==> src/rtl/uart_pkg.sv <==
// Shared definitions for the UART transmit queue: byte width, sequencer states
// and a small constant helper used to size counters.
package uart_pkg;

  localparam int UART_BYTE_W = 8;

  typedef enum logic [2:0] {
    ST_IDLE       = 3'd0,
    ST_PULSE      = 3'd1,
    ST_WAIT_START = 3'd2,
    ST_WAIT_DONE  = 3'd3,
    ST_GAP        = 3'd4
  } tx_state_e;

  function automatic int max3(input int a, input int b, input int c);
    int m;
    m = (a > b) ? a : b;
    return (m > c) ? m : c;
  endfunction

endpackage

==> src/rtl/byte_fifo.sv <==
// Dual-pointer synchronous byte FIFO with registered flags and drop-on-full.
// Read data is the current head, so a pop and its data land on the same edge.
module byte_fifo
  import uart_pkg::*;
#(
  parameter int DEPTH = 16,
  parameter int AW    = 4
) (
  input  logic                   clk,
  input  logic                   rst_n,
  input  logic                   wr_en,
  input  logic [UART_BYTE_W-1:0] wr_data,
  input  logic                   rd_en,
  output logic [UART_BYTE_W-1:0] rd_data,
  output logic                   full,
  output logic                   empty,
  output logic [AW:0]            level,
  output logic                   wr_drop
);

  logic [UART_BYTE_W-1:0] mem_q [DEPTH];
  logic [AW-1:0]          wr_ptr_q;
  logic [AW-1:0]          rd_ptr_q;
  logic [AW:0]            level_q;
  logic [AW:0]            level_d;
  logic                   full_q;
  logic                   empty_q;
  logic                   push;
  logic                   pop;

  // Acceptance looks only at the registered flags, never at the same-cycle pop.
  assign push    = wr_en & ~full_q;
  assign pop     = rd_en & ~empty_q;
  assign wr_drop = wr_en & full_q;

  always_comb begin
    level_d = level_q;
    if (push && !pop) begin
      level_d = level_q + (AW+1)'(1);
    end else if (!push && pop) begin
      level_d = level_q - (AW+1)'(1);
    end
  end

  always_ff @(posedge clk) begin
    if (push) begin
      mem_q[wr_ptr_q] <= wr_data;
    end
  end

  always_ff @(posedge clk or negedge rst_n) begin
    if (!rst_n) begin
      wr_ptr_q <= '0;
      rd_ptr_q <= '0;
      level_q  <= '0;
      full_q   <= 1'b0;
      empty_q  <= 1'b1;
    end else begin
      if (push) wr_ptr_q <= wr_ptr_q + AW'(1);
      if (pop)  rd_ptr_q <= rd_ptr_q + AW'(1);
      level_q <= level_d;
      full_q  <= (level_d == (AW+1)'(DEPTH));
      empty_q <= (level_d == '0);
    end
  end

  assign rd_data = mem_q[rd_ptr_q];
  assign full    = full_q;
  assign empty   = empty_q;
  assign level   = level_q;

endmodule

==> src/rtl/uart_tx_queue.sv <==
// Byte queue plus pacing sequencer in front of uart_tx: launches one byte per
// trigger pulse, then waits for the frame to start and finish before the next.
module uart_tx_queue
  import uart_pkg::*;
#(
  parameter int DEPTH         = 16,
  parameter int AW            = 4,
  parameter int PULSE_CYCLES  = 4,
  parameter int GAP_CYCLES    = 16,
  parameter int START_TIMEOUT = 1024
) (
  input  logic                   clk,
  input  logic                   rst_n,
  input  logic                   wr_en,
  input  logic [UART_BYTE_W-1:0] wr_data,
  output logic                   full,
  output logic                   empty,
  output logic [AW:0]            level,
  output logic                   overflow,
  output logic                   tx_timeout,
  output logic [UART_BYTE_W-1:0] tx_data,
  output logic                   tx_int,
  input  logic                   tx_busy
);

  localparam int CNT_MAX = max3(PULSE_CYCLES, START_TIMEOUT, GAP_CYCLES);
  localparam int CNT_W   = $clog2(CNT_MAX + 1);

  tx_state_e              state_q, state_d;
  logic [CNT_W-1:0]       cnt_q, cnt_d;
  logic [UART_BYTE_W-1:0] tx_data_q, tx_data_d;
  logic                   tx_int_q, tx_int_d;
  logic                   overflow_q, overflow_d;
  logic                   timeout_q, timeout_d;
  logic                   pop;
  logic [UART_BYTE_W-1:0] fifo_head;
  logic                   fifo_empty;
  logic                   fifo_drop;

  byte_fifo #(
    .DEPTH (DEPTH),
    .AW    (AW)
  ) u_fifo (
    .clk     (clk),
    .rst_n   (rst_n),
    .wr_en   (wr_en),
    .wr_data (wr_data),
    .rd_en   (pop),
    .rd_data (fifo_head),
    .full    (full),
    .empty   (fifo_empty),
    .level   (level),
    .wr_drop (fifo_drop)
  );

  // One shared counter serves pulse width, start timeout and inter-frame gap.
  always_comb begin
    state_d    = state_q;
    cnt_d      = cnt_q;
    tx_data_d  = tx_data_q;
    tx_int_d   = tx_int_q;
    timeout_d  = timeout_q;
    overflow_d = overflow_q | fifo_drop;
    pop        = 1'b0;

    case (state_q)
      ST_IDLE: begin
        if (!fifo_empty) begin
          pop       = 1'b1;
          tx_data_d = fifo_head;
          tx_int_d  = 1'b1;
          cnt_d     = '0;
          state_d   = ST_PULSE;
        end
      end
      ST_PULSE: begin
        if (cnt_q == CNT_W'(PULSE_CYCLES - 1)) begin
          tx_int_d = 1'b0;
          cnt_d    = '0;
          state_d  = ST_WAIT_START;
        end else begin
          cnt_d = cnt_q + CNT_W'(1);
        end
      end
      ST_WAIT_START: begin
        if (tx_busy) begin
          state_d = ST_WAIT_DONE;
        end else if (cnt_q == CNT_W'(START_TIMEOUT - 1)) begin
          // The launched byte is abandoned rather than retried.
          timeout_d = 1'b1;
          cnt_d     = '0;
          state_d   = ST_GAP;
        end else begin
          cnt_d = cnt_q + CNT_W'(1);
        end
      end
      ST_WAIT_DONE: begin
        if (!tx_busy) begin
          cnt_d   = '0;
          state_d = ST_GAP;
        end
      end
      ST_GAP: begin
        if (cnt_q == CNT_W'(GAP_CYCLES)) begin
          state_d = ST_IDLE;
        end else begin
          cnt_d = cnt_q + CNT_W'(1);
        end
      end
      default: begin
        tx_int_d = 1'b0;
        state_d  = ST_IDLE;
      end
    endcase
  end

  always_ff @(posedge clk or negedge rst_n) begin
    if (!rst_n) begin
      state_q    <= ST_IDLE;
      cnt_q      <= '0;
      tx_data_q  <= '0;
      tx_int_q   <= 1'b0;
      overflow_q <= 1'b0;
      timeout_q  <= 1'b0;
    end else begin
      state_q    <= state_d;
      cnt_q      <= cnt_d;
      tx_data_q  <= tx_data_d;
      tx_int_q   <= tx_int_d;
      overflow_q <= overflow_d;
      timeout_q  <= timeout_d;
    end
  end

  assign empty      = fifo_empty;
  assign overflow   = overflow_q;
  assign tx_timeout = timeout_q;
  assign tx_data    = tx_data_q;
  assign tx_int     = tx_int_q;

endmodule

==> config.mk <==
export PLATFORM = ihp-sg13g2
export DESIGN_NAME = uart_tx_queue
export DESIGN_NICKNAME = d
export VERILOG_FILES = /design/src/rtl/uart_pkg.sv /design/src/rtl/byte_fifo.sv /design/src/rtl/uart_tx_queue.sv
export SDC_FILE = /design/constraint.sdc
export NUM_CORES = 1
export LEC_CHECK = 0
export BUFFER_PORTS_ARGS = -buffer_cell sg13g2_buf_2
export CAP_MARGIN = 20
export CORE_MARGIN = 18
export CORE_UTILIZATION = 60
export CTS_CLUSTER_DIAMETER = 100
export DETAILED_ROUTE_END_ITERATION = 8
export GPL_ROUTABILITY_DRIVEN = 0
export PLACE_DENSITY = 0.83
export SETUP_SLACK_MARGIN = 0.4
export SYNTH_ARGS = -nofsm -noshare
export SYNTH_HDL_FRONTEND = slang
export SYNTH_SLANG_ARGS = --single-unit
==> constraint.sdc <==
create_clock -name clk -period 1.8 [get_ports clk]
set_clock_uncertainty 0.1 [all_clocks]
set_input_delay 0.18 -clock clk [delete_from_list [all_inputs] [get_ports clk]]
set_output_delay 0.18 -clock clk [all_outputs]
set_load 0.01 [all_outputs]
==> impl_metrics.sql, run 1 <==
INSERT INTO impl_metrics (metric_group, metric, value, unit) VALUES
('logic_synthesis', 'muxShareOfSynthArea', '26.0', '%'),
('global_route', 'grt_antenna_before_repair', '0', ''),
('timing', 'period_minus_slack', '1.35', 'ns'),
('logic_synthesis', 'ys_types', '37', ''),
('final_layout', 'fin_nets', '847', ''),
('logic_synthesis', 'synthTopCellsByCount', 'sg13g2_dfrbpq_1, sg13g2_mux2_1, sg13g2_o21ai_1, sg13g2_mux4_1, sg13g2_buf_1', ''),
('logic_synthesis', 'dominantRegCellSynth', 'sg13g2_dfrbpq_1', ''),
('logic_synthesis', 'synthMostInstantiatedCell', 'sg13g2_dfrbpq_1', ''),
('routing', 'vias_per_cell', '6.24', ''),
('hold_path', 'worst_hold_path_type', 'input pin to flip-flop', ''),
('global_route', 'grt_overflow', '0', ''),
('routing', 'first_pass_iteration_count_of_the_detailed_router', '4', ''),
('logic_synthesis', 'ys_ff_latch', '168', ''),
('clock_tree', 'clkSlewWorstSetupHoldPaths', '0.03', 'ns'),
('routing', 'route.layer.metal2.wl', '13600', 'um'),
('worst_setup_path', 'reg2regPathDepth', '6', ''),
('placed_design', 'buffer_ports.inserted', '29', ''),
('final_layout', 'layoutNonFillerInstCount', '841', ''),
('worst_setup_path', 'timing.critical_path.from_type', 'flip-flop', ''),
('worst_setup_path', 'cp.arrival', '1.49', 'ns'),
('final_layout', 'fillerInstances', '910', ''),
('worst_setup_path', 'critPathCaptureType', 'flip-flop', ''),
('routing', 'drc', '0', ''),
('floorplanning', 'num_io_pins', '30', ''),
('worst_setup_path', 'critPathBufInv', '1', ''),
('timing', 'final-hold-violation-count', '0', ''),
('global_route', 'number_of_global_route_vias_before_repair', '5605', ''),
('floorplanning', 'fp.coreArea', '0.0241', 'mm^2'),
('worst_setup_path', 'timing.critical_path.depth', '6', ''),
('worst_setup_path', 'cpPeakStageDelay', '0.26', 'ns'),
('timing', 'timing.final.max_slew_violations', '0', ''),
('routing', 'via_count', '5252', ''),
('hold_path', 'timing.hold.worst_path_depth', '3', ''),
('routing', 'drtIter0Drc', '276', ''),
('logic_synthesis', 'synth.area.top_cells', 'sg13g2_dfrbpq_1, sg13g2_mux2_1, sg13g2_mux4_1, sg13g2_o21ai_1, sg13g2_buf_1', ''),
('pwr', 'leakage', '562', 'nW'),
('clock_tree', 'cts_tree', 'done', ''),
('floorplanning', 'chipHeight', '192', 'um'),
('worst_setup_path', 'crit_path_top_delay_cell', 'sg13g2_or4_1', ''),
('final_layout', 'final_layout_size_suffix_gt1_share', '14.5', '%'),
('global_route', 'grt_max_degree', '17', ''),
('pwr', 'power_density', '902', 'mW/mm^2'),
('placed_design', 'placed_cells_incl_taps', '763', ''),
('timing', 'slew_headroom', '87.2', '%'),
('timing', 'setup-violations-final', '0', ''),
('logic_synthesis', 'portion_of_synthesized_cell_area_occupied_by_the_leading_cell_type', '56.4', '%'),
('clock_tree', 'clkLatencyLatePin', '0.38', 'ns'),
('floorplanning', 'fp-row-count', '41', ''),
('pwr', 'p_total', '15.8', 'mW'),
('flow_run', 'drv.max_cap_violation_count', '0', ''),
('worst_setup_path', 'worst_path_dominant_cell_family', 'simple AND/OR/NAND/NOR gates', ''),
('logic_synthesis', 'synth_area', '0.0146', 'mm^2'),
('routing', 'routed_wire_length_per_instance', '29.6', 'um'),
('timing', 'rsz_0062_raised_after_global_routing', 'true', ''),
('placed_design', 'post-dp-hpwl', '17700', 'um'),
('logic_synthesis', 'post_synth_inst_count', '604', ''),
('logic_synthesis', 'synth-warning-count', '1', ''),
('global_route', 'grt_usage', '9.33', '%'),
('logic_synthesis', 'synth_seq_area_share', '56.4', '%'),
('routing', 'postRouteWirelength', '24900', 'um'),
('worst_setup_path', 'cp_max_fo', '7', ''),
('logic_synthesis', 'dominant_combinational_cell_family_by_area_after_synthesis', 'multiplexers', ''),
('clock_tree', 'cts_made_buffers', '49', ''),
('timing', 'drv_fanout', '1', ''),
('worst_setup_path', 'setup_crit_path_kind', 'flip-flop to flip-flop', ''),
('timing', 'final_min_period_over_clock_period', '74.8', '%'),
('timing', 'max_freq', '743', 'MHz'),
('routing', 'metal3WireLength', '10400', 'um'),
('outcome', 'violations_in_the_final_reports', 'max-fanout violations', ''),
('timing', 'max_slew.worst_pin.slew', '0.320', 'ns'),
('outcome', 'run_status', 'finished, violations left', '');
==> cell families (layout without fill, tap and decap cells) <==
kind of cell              after synthesis  count (layout)
muxes                                 174             174
buffers and inverters                  72             182
other                                   1             128
and+or+nand+nor                       112             112
DFF                                   168             168
AOI/OAI and AO/OA                      62              62
xor gates and xnor gates               15              15
==> cell type report <==
class	count	area, um^2	area share (%)
repair buffers	114	1060	6.07
clock inverters	8	43.5	0.249
inverters	11	59.9	0.342
tie cells	128	929	5.31
clock buffers	49	1500	8.59
flip-flops and latches	168	8230	47.0
multi-input cells	363	5680	32.4
==> routing by layer <==
metal   part of all wire (%)  vias to the layer above  global-route usage, %
Metal1                     -                     2663                      -
Metal2                    55                     2451                   24.3
Metal3                    42                      135                   13.9
Metal4                   3.6                        3                  0.292
Metal5                 0.020                        -                      0
==> where the power goes <==
| part | internal, mW | total, mW | switching, mW |
|---|---|---|---|
| clock | 2.65 | 3.87 | 1.22 |
| sequential | 7.34 | 8.08 | 0.740 |
| combinational | 2.31 | 3.84 | 1.53 |
==> placed cells by master (no fill, tap or decap), types with 4 or more instances in the layout <==
cell / Yosys / final
sg13g2_nand2_1: 14 / 14
sg13g2_nand4_1: 6 / 6
sg13g2_mux4_1: 32 / 32
sg13g2_buf_1: 28 / 46
sg13g2_nand3_1: 6 / 6
sg13g2_nor2_2: 4 / 4
sg13g2_nor2_1: 22 / 22
sg13g2_and2_1: 6 / 4
sg13g2_buf_8: 7 / 33
sg13g2_buf_16: 0 / 16
sg13g2_buf_2: 22 / 51
sg13g2_mux2_1: 141 / 141
sg13g2_xnor2_1: 12 / 12
sg13g2_nor3_1: 6 / 6
sg13g2_nand3b_1: 6 / 6
sg13g2_buf_4: 4 / 6
sg13g2_o21ai_1: 38 / 38
sg13g2_a22oi_1: 11 / 11
sg13g2_nand2b_1: 12 / 11
sg13g2_a21oi_1: 9 / 9
sg13g2_tiehi: 1 / 128
sg13g2_dfrbpq_1: 168 / 167
sg13g2_dlygate4sd3_1: 0 / 11
sg13g2_or2_1: 4 / 4
sg13g2_nor2b_1: 14 / 13
sg13g2_inv_1: 11 / 19
==> state kept, by name, summed over array words and instances, names as in the netlist, 3 cells and up <==
register,count
u_fifo.mem_q,128
cnt_q,11
tx_data,8
u_fifo.level,5
u_fifo.rd_ptr_q,4
u_fifo.wr_ptr_q,4
state_q,3
==> final timing paths <==
path / from / end / slack [ns]
worst max-delay path: cnt_q[7] / cnt_q[8] / 0.45
worst min register to register: overflow / overflow / 0.18
min in group asynchronous: rst_n / u_fifo.level[2] / 0.28
worst min-delay path: wr_data[6] / u_fifo.mem_q[5][6] / 0.09
max in group asynchronous: rst_n / u_fifo.wr_ptr_q[3] / 0.82
worst max register to register: cnt_q[7] / cnt_q[8] / 0.45
==> worst min-delay path, stage by stage <==
cell	delay (ns)
sg13g2_buf_2	0.06
sg13g2_buf_1	0.15
sg13g2_mux2_1	0.14
==> metrics by stage <==
stage / instance area, um^2 / hold WS [ns] / worst slack [ns] / util (%)
after floorplan: 15500 / 0.177 / 0.523 / -
after global placement: 15600 / 0.175 / 0.305 / 64.8
after detailed placement: 15600 / 0.175 / 0.259 / 64.8
after CTS: 17400 / 0.0900 / 0.398 / 72.2
after global routing: 17500 / 0.0643 / 0.392 / 72.6
final: 17500 / 0.0931 / 0.454 / 72.6
==> repair_timing <==
action / CTS / global route
endpoints found under the setup margin: 97 / 134
resized for setup: 5 / 17
endpoints found under the hold margin: 30 / 1
setup buffers: 4 / 6
pin swaps: 4 / 4
hold buffers: 10 / 1
(Power assumes the default switching activity.)
==> run 2, diff against run 1 <==
--- a/config.mk
+++ b/config.mk
@@ -8,11 +8,11 @@
 export BUFFER_PORTS_ARGS = -buffer_cell sg13g2_buf_2
 export CAP_MARGIN = 20
 export CORE_MARGIN = 18
-export CORE_UTILIZATION = 60
+export CORE_UTILIZATION = 55
 export CTS_CLUSTER_DIAMETER = 100
 export DETAILED_ROUTE_END_ITERATION = 8
 export GPL_ROUTABILITY_DRIVEN = 0
-export PLACE_DENSITY = 0.83
+export PLACE_DENSITY = 0.8
 export SETUP_SLACK_MARGIN = 0.4
 export SYNTH_ARGS = -nofsm -noshare
 export SYNTH_HDL_FRONTEND = slang
==> constraint.sdc (replaced) <==
create_clock -name clk -period 1.2 [get_ports clk]
set_clock_uncertainty 0.1 [all_clocks]
set_input_delay 0.12 -clock clk [delete_from_list [all_inputs] [get_ports clk]]
set_output_delay 0.12 -clock clk [all_outputs]
set_load 0.01 [all_outputs]
==> impl_metrics.sql, run 2 (synthesis results as in run 1) <==
INSERT INTO impl_metrics (metric_group, metric, value, unit) VALUES
('global_route', 'grt_usage', '9.85', '%'),
('worst_setup_path', 'cp_data_required_time', '1.35', 'ns'),
('final_layout', 'postLayoutCellArea', '0.0195', 'mm^2'),
('final_layout', 'layout_common_cells', 'sg13g2_mux2_1, sg13g2_dfrbpq_1, sg13g2_tiehi, sg13g2_buf_8, sg13g2_buf_1', ''),
('placed_design', 'buffer_ports.inserted', '29', ''),
('timing', 'period_minus_slack', '1.27', 'ns'),
('floorplanning', 'fp.dieArea', '0.0395', 'mm^2'),
('clock_tree', 'clkLatencyLatePin', '0.37', 'ns'),
('placed_design', 'placedInstanceArea', '0.0163', 'mm^2'),
('routing', 'postRouteWirelength', '29500', 'um'),
('final_layout', 'antennaDiodeCount', '0', ''),
('final_layout', 'layoutNonFillerInstCount', '918', ''),
('floorplanning', 'fp.coreArea', '0.0258', 'mm^2'),
('clock_tree', 'cts-htree-levels', '5', ''),
('clock_tree', 'number_of_clock_sinks', '168', ''),
('routing', 'routed_wire_length_per_instance', '32.1', 'um'),
('timing', 'setup-violations-final', '15', ''),
('timing', 'slew_headroom', '89.7', '%'),
('routing', 'vias_per_cell', '6.31', ''),
('worst_setup_path', 'critPathBufInv', '0', ''),
('timing', 'final_worst_hold_slack', '0.0135', 'ns'),
('global_route', 'grt_max_degree', '17', ''),
('worst_setup_path', 'critPathCaptureType', 'flip-flop', ''),
('final_layout', 'final_layout_size_suffix_gt1_share', '25.1', '%'),
('routing', 'first_pass_iteration_count_of_the_detailed_router', '4', ''),
('floorplanning', 'tap_cells', '0', ''),
('pwr', 'power_density', '1340', 'mW/mm^2'),
('final_layout', 'fin_nets', '922', ''),
('routing', 'detail-route-antenna-nets', '0', ''),
('timing', 'max_slew.worst_pin.slew', '0.258', 'ns'),
('clock_tree', 'cts_made_buffers', '49', ''),
('clock_tree', 'cts_root_buffer', 'sg13g2_buf_8', ''),
('pwr', 'leakage', '600', 'nW'),
('worst_setup_path', 'worst-r2r-setup-slack', '-0.07', 'ns'),
('floorplanning', 'die_width', '199', 'um'),
('worst_setup_path', 'cpPeakStageDelay', '0.25', 'ns'),
('placed_design', 'placed_cells_incl_taps', '797', ''),
('floorplanning', 'num_io_pins', '30', ''),
('final_layout', 'number_of_flip_flops_under_the_largest_register_name', '128', ''),
('floorplanning', 'chipHeight', '199', 'um'),
('final_layout', 'final_core_utilization', '75.5', '%'),
('clock_tree', 'clock_path_buffers', '3', ''),
('global_route', 'first_pass_grt_wire_length', '44300', 'um'),
('global_route', 'grt_overflow', '0', ''),
('clock_tree', 'clkSlewWorstSetupHoldPaths', '0.03', 'ns'),
('timing', 'min_setup_slack_post_route', '-0.0665', 'ns'),
('final_layout', 'fillerInstances', '893', ''),
('routing', 'via_count', '5796', ''),
('clock_tree', 'cts_tree', 'done', ''),
('final_layout', 'max_flop_register', 'u_fifo.mem_q', ''),
('global_route', 'number_of_global_route_vias_before_repair', '6008', ''),
('worst_setup_path', 'crit_path_top_delay_cell', 'sg13g2_or4_2', ''),
('flow_run', 'drv.max_cap_violation_count', '0', ''),
('final_layout', 'areaGrowthSynthToFinish', '33.3', '%'),
('pwr', 'ir_drop', '35300', 'uV'),
('routing', 'drtIter0Drc', '351', ''),
('worst_setup_path', 'setup_crit_path_kind', 'flip-flop to flip-flop', ''),
('floorplanning', 'initial_core_util', '56.6', '%'),
('timing', 'final_min_period_over_clock_period', '106', '%'),
('worst_setup_path', 'cp.arrival', '1.41', 'ns'),
('worst_setup_path', 'worst_path_dominant_cell_family', 'simple AND/OR/NAND/NOR gates', ''),
('global_route', 'grt_antenna_before_repair', '0', ''),
('worst_setup_path', 'timing.critical_path.from_type', 'flip-flop', ''),
('worst_setup_path', 'critical_path_cell_by_cell', 'or4_2 > or4_1 > a21oi_2 > or2_2 > o21ai_1', ''),
('timing', 'rsz_0062_raised_after_global_routing', 'true', ''),
('placed_design', 'post-dp-hpwl', '19000', 'um'),
('hold_path', 'worst_hold_path_type', 'input pin to flip-flop', ''),
('timing', 'drv_fanout', '1', ''),
('timing', 'final-hold-violation-count', '0', ''),
('routing', 'drc', '0', ''),
('worst_setup_path', 'cp_max_fo', '8', ''),
('timing', 'max_freq', '790', 'MHz'),
('outcome', 'run_status', 'finished, violations left', ''),
('timing', 'total_neg_setup_slack', '-0.746', 'ns'),
('outcome', 'violations_in_the_final_reports', 'max-fanout violations, negative setup slack', ''),
('floorplanning', 'fp-row-count', '42', ''),
('timing', 'timing.final.max_slew_violations', '0', '');
[run 2: worst reg2reg max path, stage delays in order, from the launching register on]
cell,delay [ns]
sg13g2_dfrbpq_2,0.18
sg13g2_or4_2,0.25
sg13g2_or4_1,0.21
sg13g2_a21oi_2,0.13
sg13g2_or2_2,0.18
sg13g2_o21ai_1,0.08
[run 2: timing repair]
action | CTS | global route
pin swaps | 31 | 24
resized for setup | 110 | 29
setup buffers | 37 | 16
hold endpoints to repair | 30 | 0
hold buffers | 9 | 0
setup endpoints to repair | 185 | 184
[run 2: metrics by stage]
step	setup slack, ns	power, mW
after floorplan	-0.0134	16.7
final	-0.0665	26.0
after global routing	-0.111	27.0
after CTS	-0.0271	25.4
after global placement	-0.0109	18.0
after detailed placement	-0.0555	18.3
[run 2: worst paths after layout]
| path | startpoint | to | cells after the start |
|---|---|---|---|
| worst min-delay path | wr_en | u_fifo.wr_ptr_q[0] | 4 |
| min in group asynchronous | rst_n | u_fifo.wr_ptr_q[2] | 2 |
| max in group asynchronous | rst_n | cnt_q[7] | 2 |
| worst max register to register | cnt_q[6] | cnt_q[1] | 5 |
| worst min register to register | u_fifo.wr_ptr_q[2] | u_fifo.wr_ptr_q[2] | 1 |
| worst max-delay path | cnt_q[6] | cnt_q[1] | 5 |
[run 2: area by class of cell]
cell class / instances / area, um^2 / area share (%)
Clock buffer: 51 / 1520 / 7.81
Clock inverter: 8 / 43.5 / 0.224
Inverter: 11 / 70.8 / 0.364
Multi-Input combinational cell: 363 / 5830 / 30.0
Sequential cell: 168 / 8280 / 42.6
Tie cell: 128 / 929 / 4.78
Timing Repair Buffer: 189 / 2780 / 14.3
[run 2: per-layer routing]
layer   track usage [%]  routed length, um  vias up
Metal5                0                  3        -
Metal4            0.236               1490        2
Metal3             14.1              11600      223
Metal2             26.5              16400     2739
Metal1                -                  -     2832
[run 2: where the power goes]
part           switching (mW)  total (mW)  internal [mW]
Sequential               1.15        12.2           11.1
Clock                    1.87        5.86           3.99
Combinational            2.92        7.95           5.03
Total                    5.94        26.0           20.1
==> run 3, diff against run 2 <==
--- a/config.mk
+++ b/config.mk
@@ -13,6 +13,7 @@
 export DETAILED_ROUTE_END_ITERATION = 8
 export GPL_ROUTABILITY_DRIVEN = 0
 export PLACE_DENSITY = 0.8
+export RECOVER_POWER = 50
 export SETUP_SLACK_MARGIN = 0.4
 export SYNTH_ARGS = -nofsm -noshare
 export SYNTH_HDL_FRONTEND = slang
==> impl_metrics.sql, run 3 (synthesis results as in run 1) <==
INSERT INTO impl_metrics (metric_group, metric, value, unit) VALUES
('routing', 'drc', '0', ''),
('global_route', 'grt_usage', '9.85', '%'),
('floorplanning', 'num_io_pins', '30', ''),
('timing', 'drv_fanout', '1', ''),
('final_layout', 'final_core_utilization', '75.2', '%'),
('routing', 'vias_per_cell', '6.34', ''),
('floorplanning', 'fp.dieArea', '0.0395', 'mm^2'),
('global_route', 'grt_max_degree', '17', ''),
('timing', 'setup-violations-final', '26', ''),
('outcome', 'violations_in_the_final_reports', 'max-fanout violations, negative setup slack', ''),
('timing', 'final_min_period_over_clock_period', '106', '%'),
('final_layout', 'antennaDiodeCount', '0', ''),
('routing', 'drtIter0Drc', '354', ''),
('final_layout', 'final_layout_size_suffix_gt1_share', '21.9', '%'),
('timing', 'rsz_0062_raised_after_global_routing', 'true', ''),
('final_layout', 'number_of_flip_flops_under_the_largest_register_name', '128', ''),
('pwr', 'ir_drop', '34900', 'uV'),
('pwr', 'p_total', '26.0', 'mW'),
('worst_setup_path', 'cp.arrival', '1.42', 'ns'),
('floorplanning', 'fp.coreArea', '0.0258', 'mm^2'),
('worst_setup_path', 'cp_max_fo', '8', ''),
('floorplanning', 'die_width', '199', 'um'),
('final_layout', 'fin_nets', '922', ''),
('placed_design', 'preCtsSetupSlack', '-0.0555', 'ns'),
('timing', 'max_slew.worst_pin.slew', '0.265', 'ns'),
('worst_setup_path', 'critPathCaptureType', 'flip-flop', ''),
('floorplanning', 'fp-row-count', '42', ''),
('pwr', 'power_density', '1340', 'mW/mm^2'),
('pwr', 'leakage', '601', 'nW'),
('clock_tree', 'cts_tree', 'done', ''),
('timing', 'period_minus_slack', '1.27', 'ns'),
('timing', 'slew_headroom', '89.4', '%'),
('timing', 'final-hold-violation-count', '0', ''),
('global_route', 'grt_overflow', '0', ''),
('floorplanning', 'chipHeight', '199', 'um'),
('placed_design', 'post-dp-hpwl', '19000', 'um'),
('clock_tree', 'number_of_clock_sinks', '168', ''),
('global_route', 'first_pass_grt_wire_length', '44300', 'um'),
('timing', 'min_setup_slack_post_route', '-0.0724', 'ns'),
('floorplanning', 'tap_cells', '0', ''),
('timing', 'max_freq', '786', 'MHz'),
('clock_tree', 'cts-htree-levels', '5', ''),
('clock_tree', 'clkSlewWorstSetupHoldPaths', '0.03', 'ns'),
('clock_tree', 'clock_path_buffers', '3', ''),
('routing', 'first_pass_iteration_count_of_the_detailed_router', '5', ''),
('routing', 'detail-route-antenna-nets', '0', ''),
('clock_tree', 'clkLatencyLatePin', '0.37', 'ns'),
('placed_design', 'buffer_ports.inserted', '29', ''),
('final_layout', 'most_common_cell_after_layout_fill_and_taps_aside', 'sg13g2_dfrbpq_1', ''),
('outcome', 'run_status', 'finished, violations left', ''),
('final_layout', 'areaGrowthSynthToFinish', '32.8', '%'),
('worst_setup_path', 'setup_crit_path_kind', 'flip-flop to flip-flop', ''),
('worst_setup_path', 'timing.critical_path.from_type', 'flip-flop', ''),
('clock_tree', 'cts_made_buffers', '49', ''),
('global_route', 'number_of_global_route_vias_before_repair', '6008', ''),
('floorplanning', 'initial_core_util', '56.6', '%'),
('routing', 'via_count', '5822', ''),
('hold_path', 'worst_hold_path_type', 'input pin to flip-flop', ''),
('final_layout', 'max_flop_register', 'u_fifo.mem_q', ''),
('flow_run', 'drv.max_cap_violation_count', '0', ''),
('timing', 'timing.final.max_slew_violations', '0', ''),
('routing', 'postRouteWirelength', '29500', 'um'),
('routing', 'routed_wire_length_per_instance', '32.1', 'um'),
('final_layout', 'layout_common_cells', 'sg13g2_dfrbpq_1, sg13g2_mux2_1, sg13g2_tiehi, sg13g2_buf_8, sg13g2_buf_1', ''),
('worst_setup_path', 'cp_data_required_time', '1.35', 'ns'),
('clock_tree', 'cts_root_buffer', 'sg13g2_buf_8', ''),
('global_route', 'grt_antenna_before_repair', '0', '');
-- run 3: changes by cell type in the layout (fill, tap and decap cells not counted), moves of 8 or more --
cell             previous run  this run
sg13g2_dfrbpq_1           141       156
sg13g2_dfrbpq_2            27        12
sg13g2_buf_1               76        86
sg13g2_buf_2               31        23
-- run 3: critical path, stage by stage (launching register included) --
cell and delay (ns):
sg13g2_dfrbpq_2 0.18, sg13g2_or4_2 0.25, sg13g2_or4_1 0.21, sg13g2_a21oi_2 0.13
sg13g2_or2_2 0.19, sg13g2_o21ai_1 0.08
-- run 3: final cells by class --
class | count | area [um^2]
sequential | 168 | 8250
fill | 909 | 6380
multi-input combinational | 363 | 5810
timing repair buffer | 189 | 2750
clock buffer | 51 | 1520
tie | 128 | 929
inverter | 11 | 70.8
clock inverter | 8 | 43.5
-- run 3: where the power goes --
group          internal, mW  switching [mW]  total [mW]
combinational          5.00            2.91        7.91
clock                  3.99            1.88        5.88
sequential             11.0            1.15        12.2
total                  20.0            5.95        26.0
-- run 3: through the flow --
stage | cells | TNS, ns | cell area, um^2 | hold slack [ns]
floorplan | 731 | -0.108 | 15800 | 0.117
global placement | 797 | -0.0109 | 16300 | 0.171
detailed placement | 797 | -0.190 | 16300 | 0.177
CTS | 902 | -0.0871 | 19100 | -0.0102
global route | 918 | -7.33 | 19400 | 0.00507
finish | 918 | -0.946 | 19400 | 0.0161
-- run 3: path summary, 6_finish.rpt --
| check | start | endpoint | slack, ns | cells after the start |
|---|---|---|---|---|
| min in group asynchronous | rst_n | u_fifo.wr_ptr_q[3] | 0.14 | 2 |
| setup / recovery | cnt_q[6] | cnt_q[4] | -0.07 | 5 |
| max in group asynchronous | rst_n | u_fifo.level[2] | 0.45 | 3 |
| hold / removal | wr_data[2] | u_fifo.mem_q[7][2] | 0.02 | 3 |
| setup reg to reg | cnt_q[6] | cnt_q[4] | -0.07 | 5 |
| hold reg to reg | u_fifo.wr_ptr_q[2] | u_fifo.wr_ptr_q[2] | 0.21 | 1 |
-- run 3: timing repair --
| item | in CTS | in global routing |
|---|---|---|
| setup buffers | 37 | 16 |
| endpoints found under the setup margin | 185 | 184 |
| pin swaps | 31 | 24 |
| gates resized for setup | 110 | 29 |
| hold buffers | 9 | 0 |
| hold endpoints to repair | 30 | 0 |
-- run 3: per-layer routing --
metal / vias to the layer above / GRT usage, % / routed length (um)
Metal5: - / 0 / 1
Metal4: 2 / 0.236 / 1340
Metal3: 224 / 14.1 / 11700
Metal2: 2766 / 26.5 / 16500
Metal1: 2830 / - / -
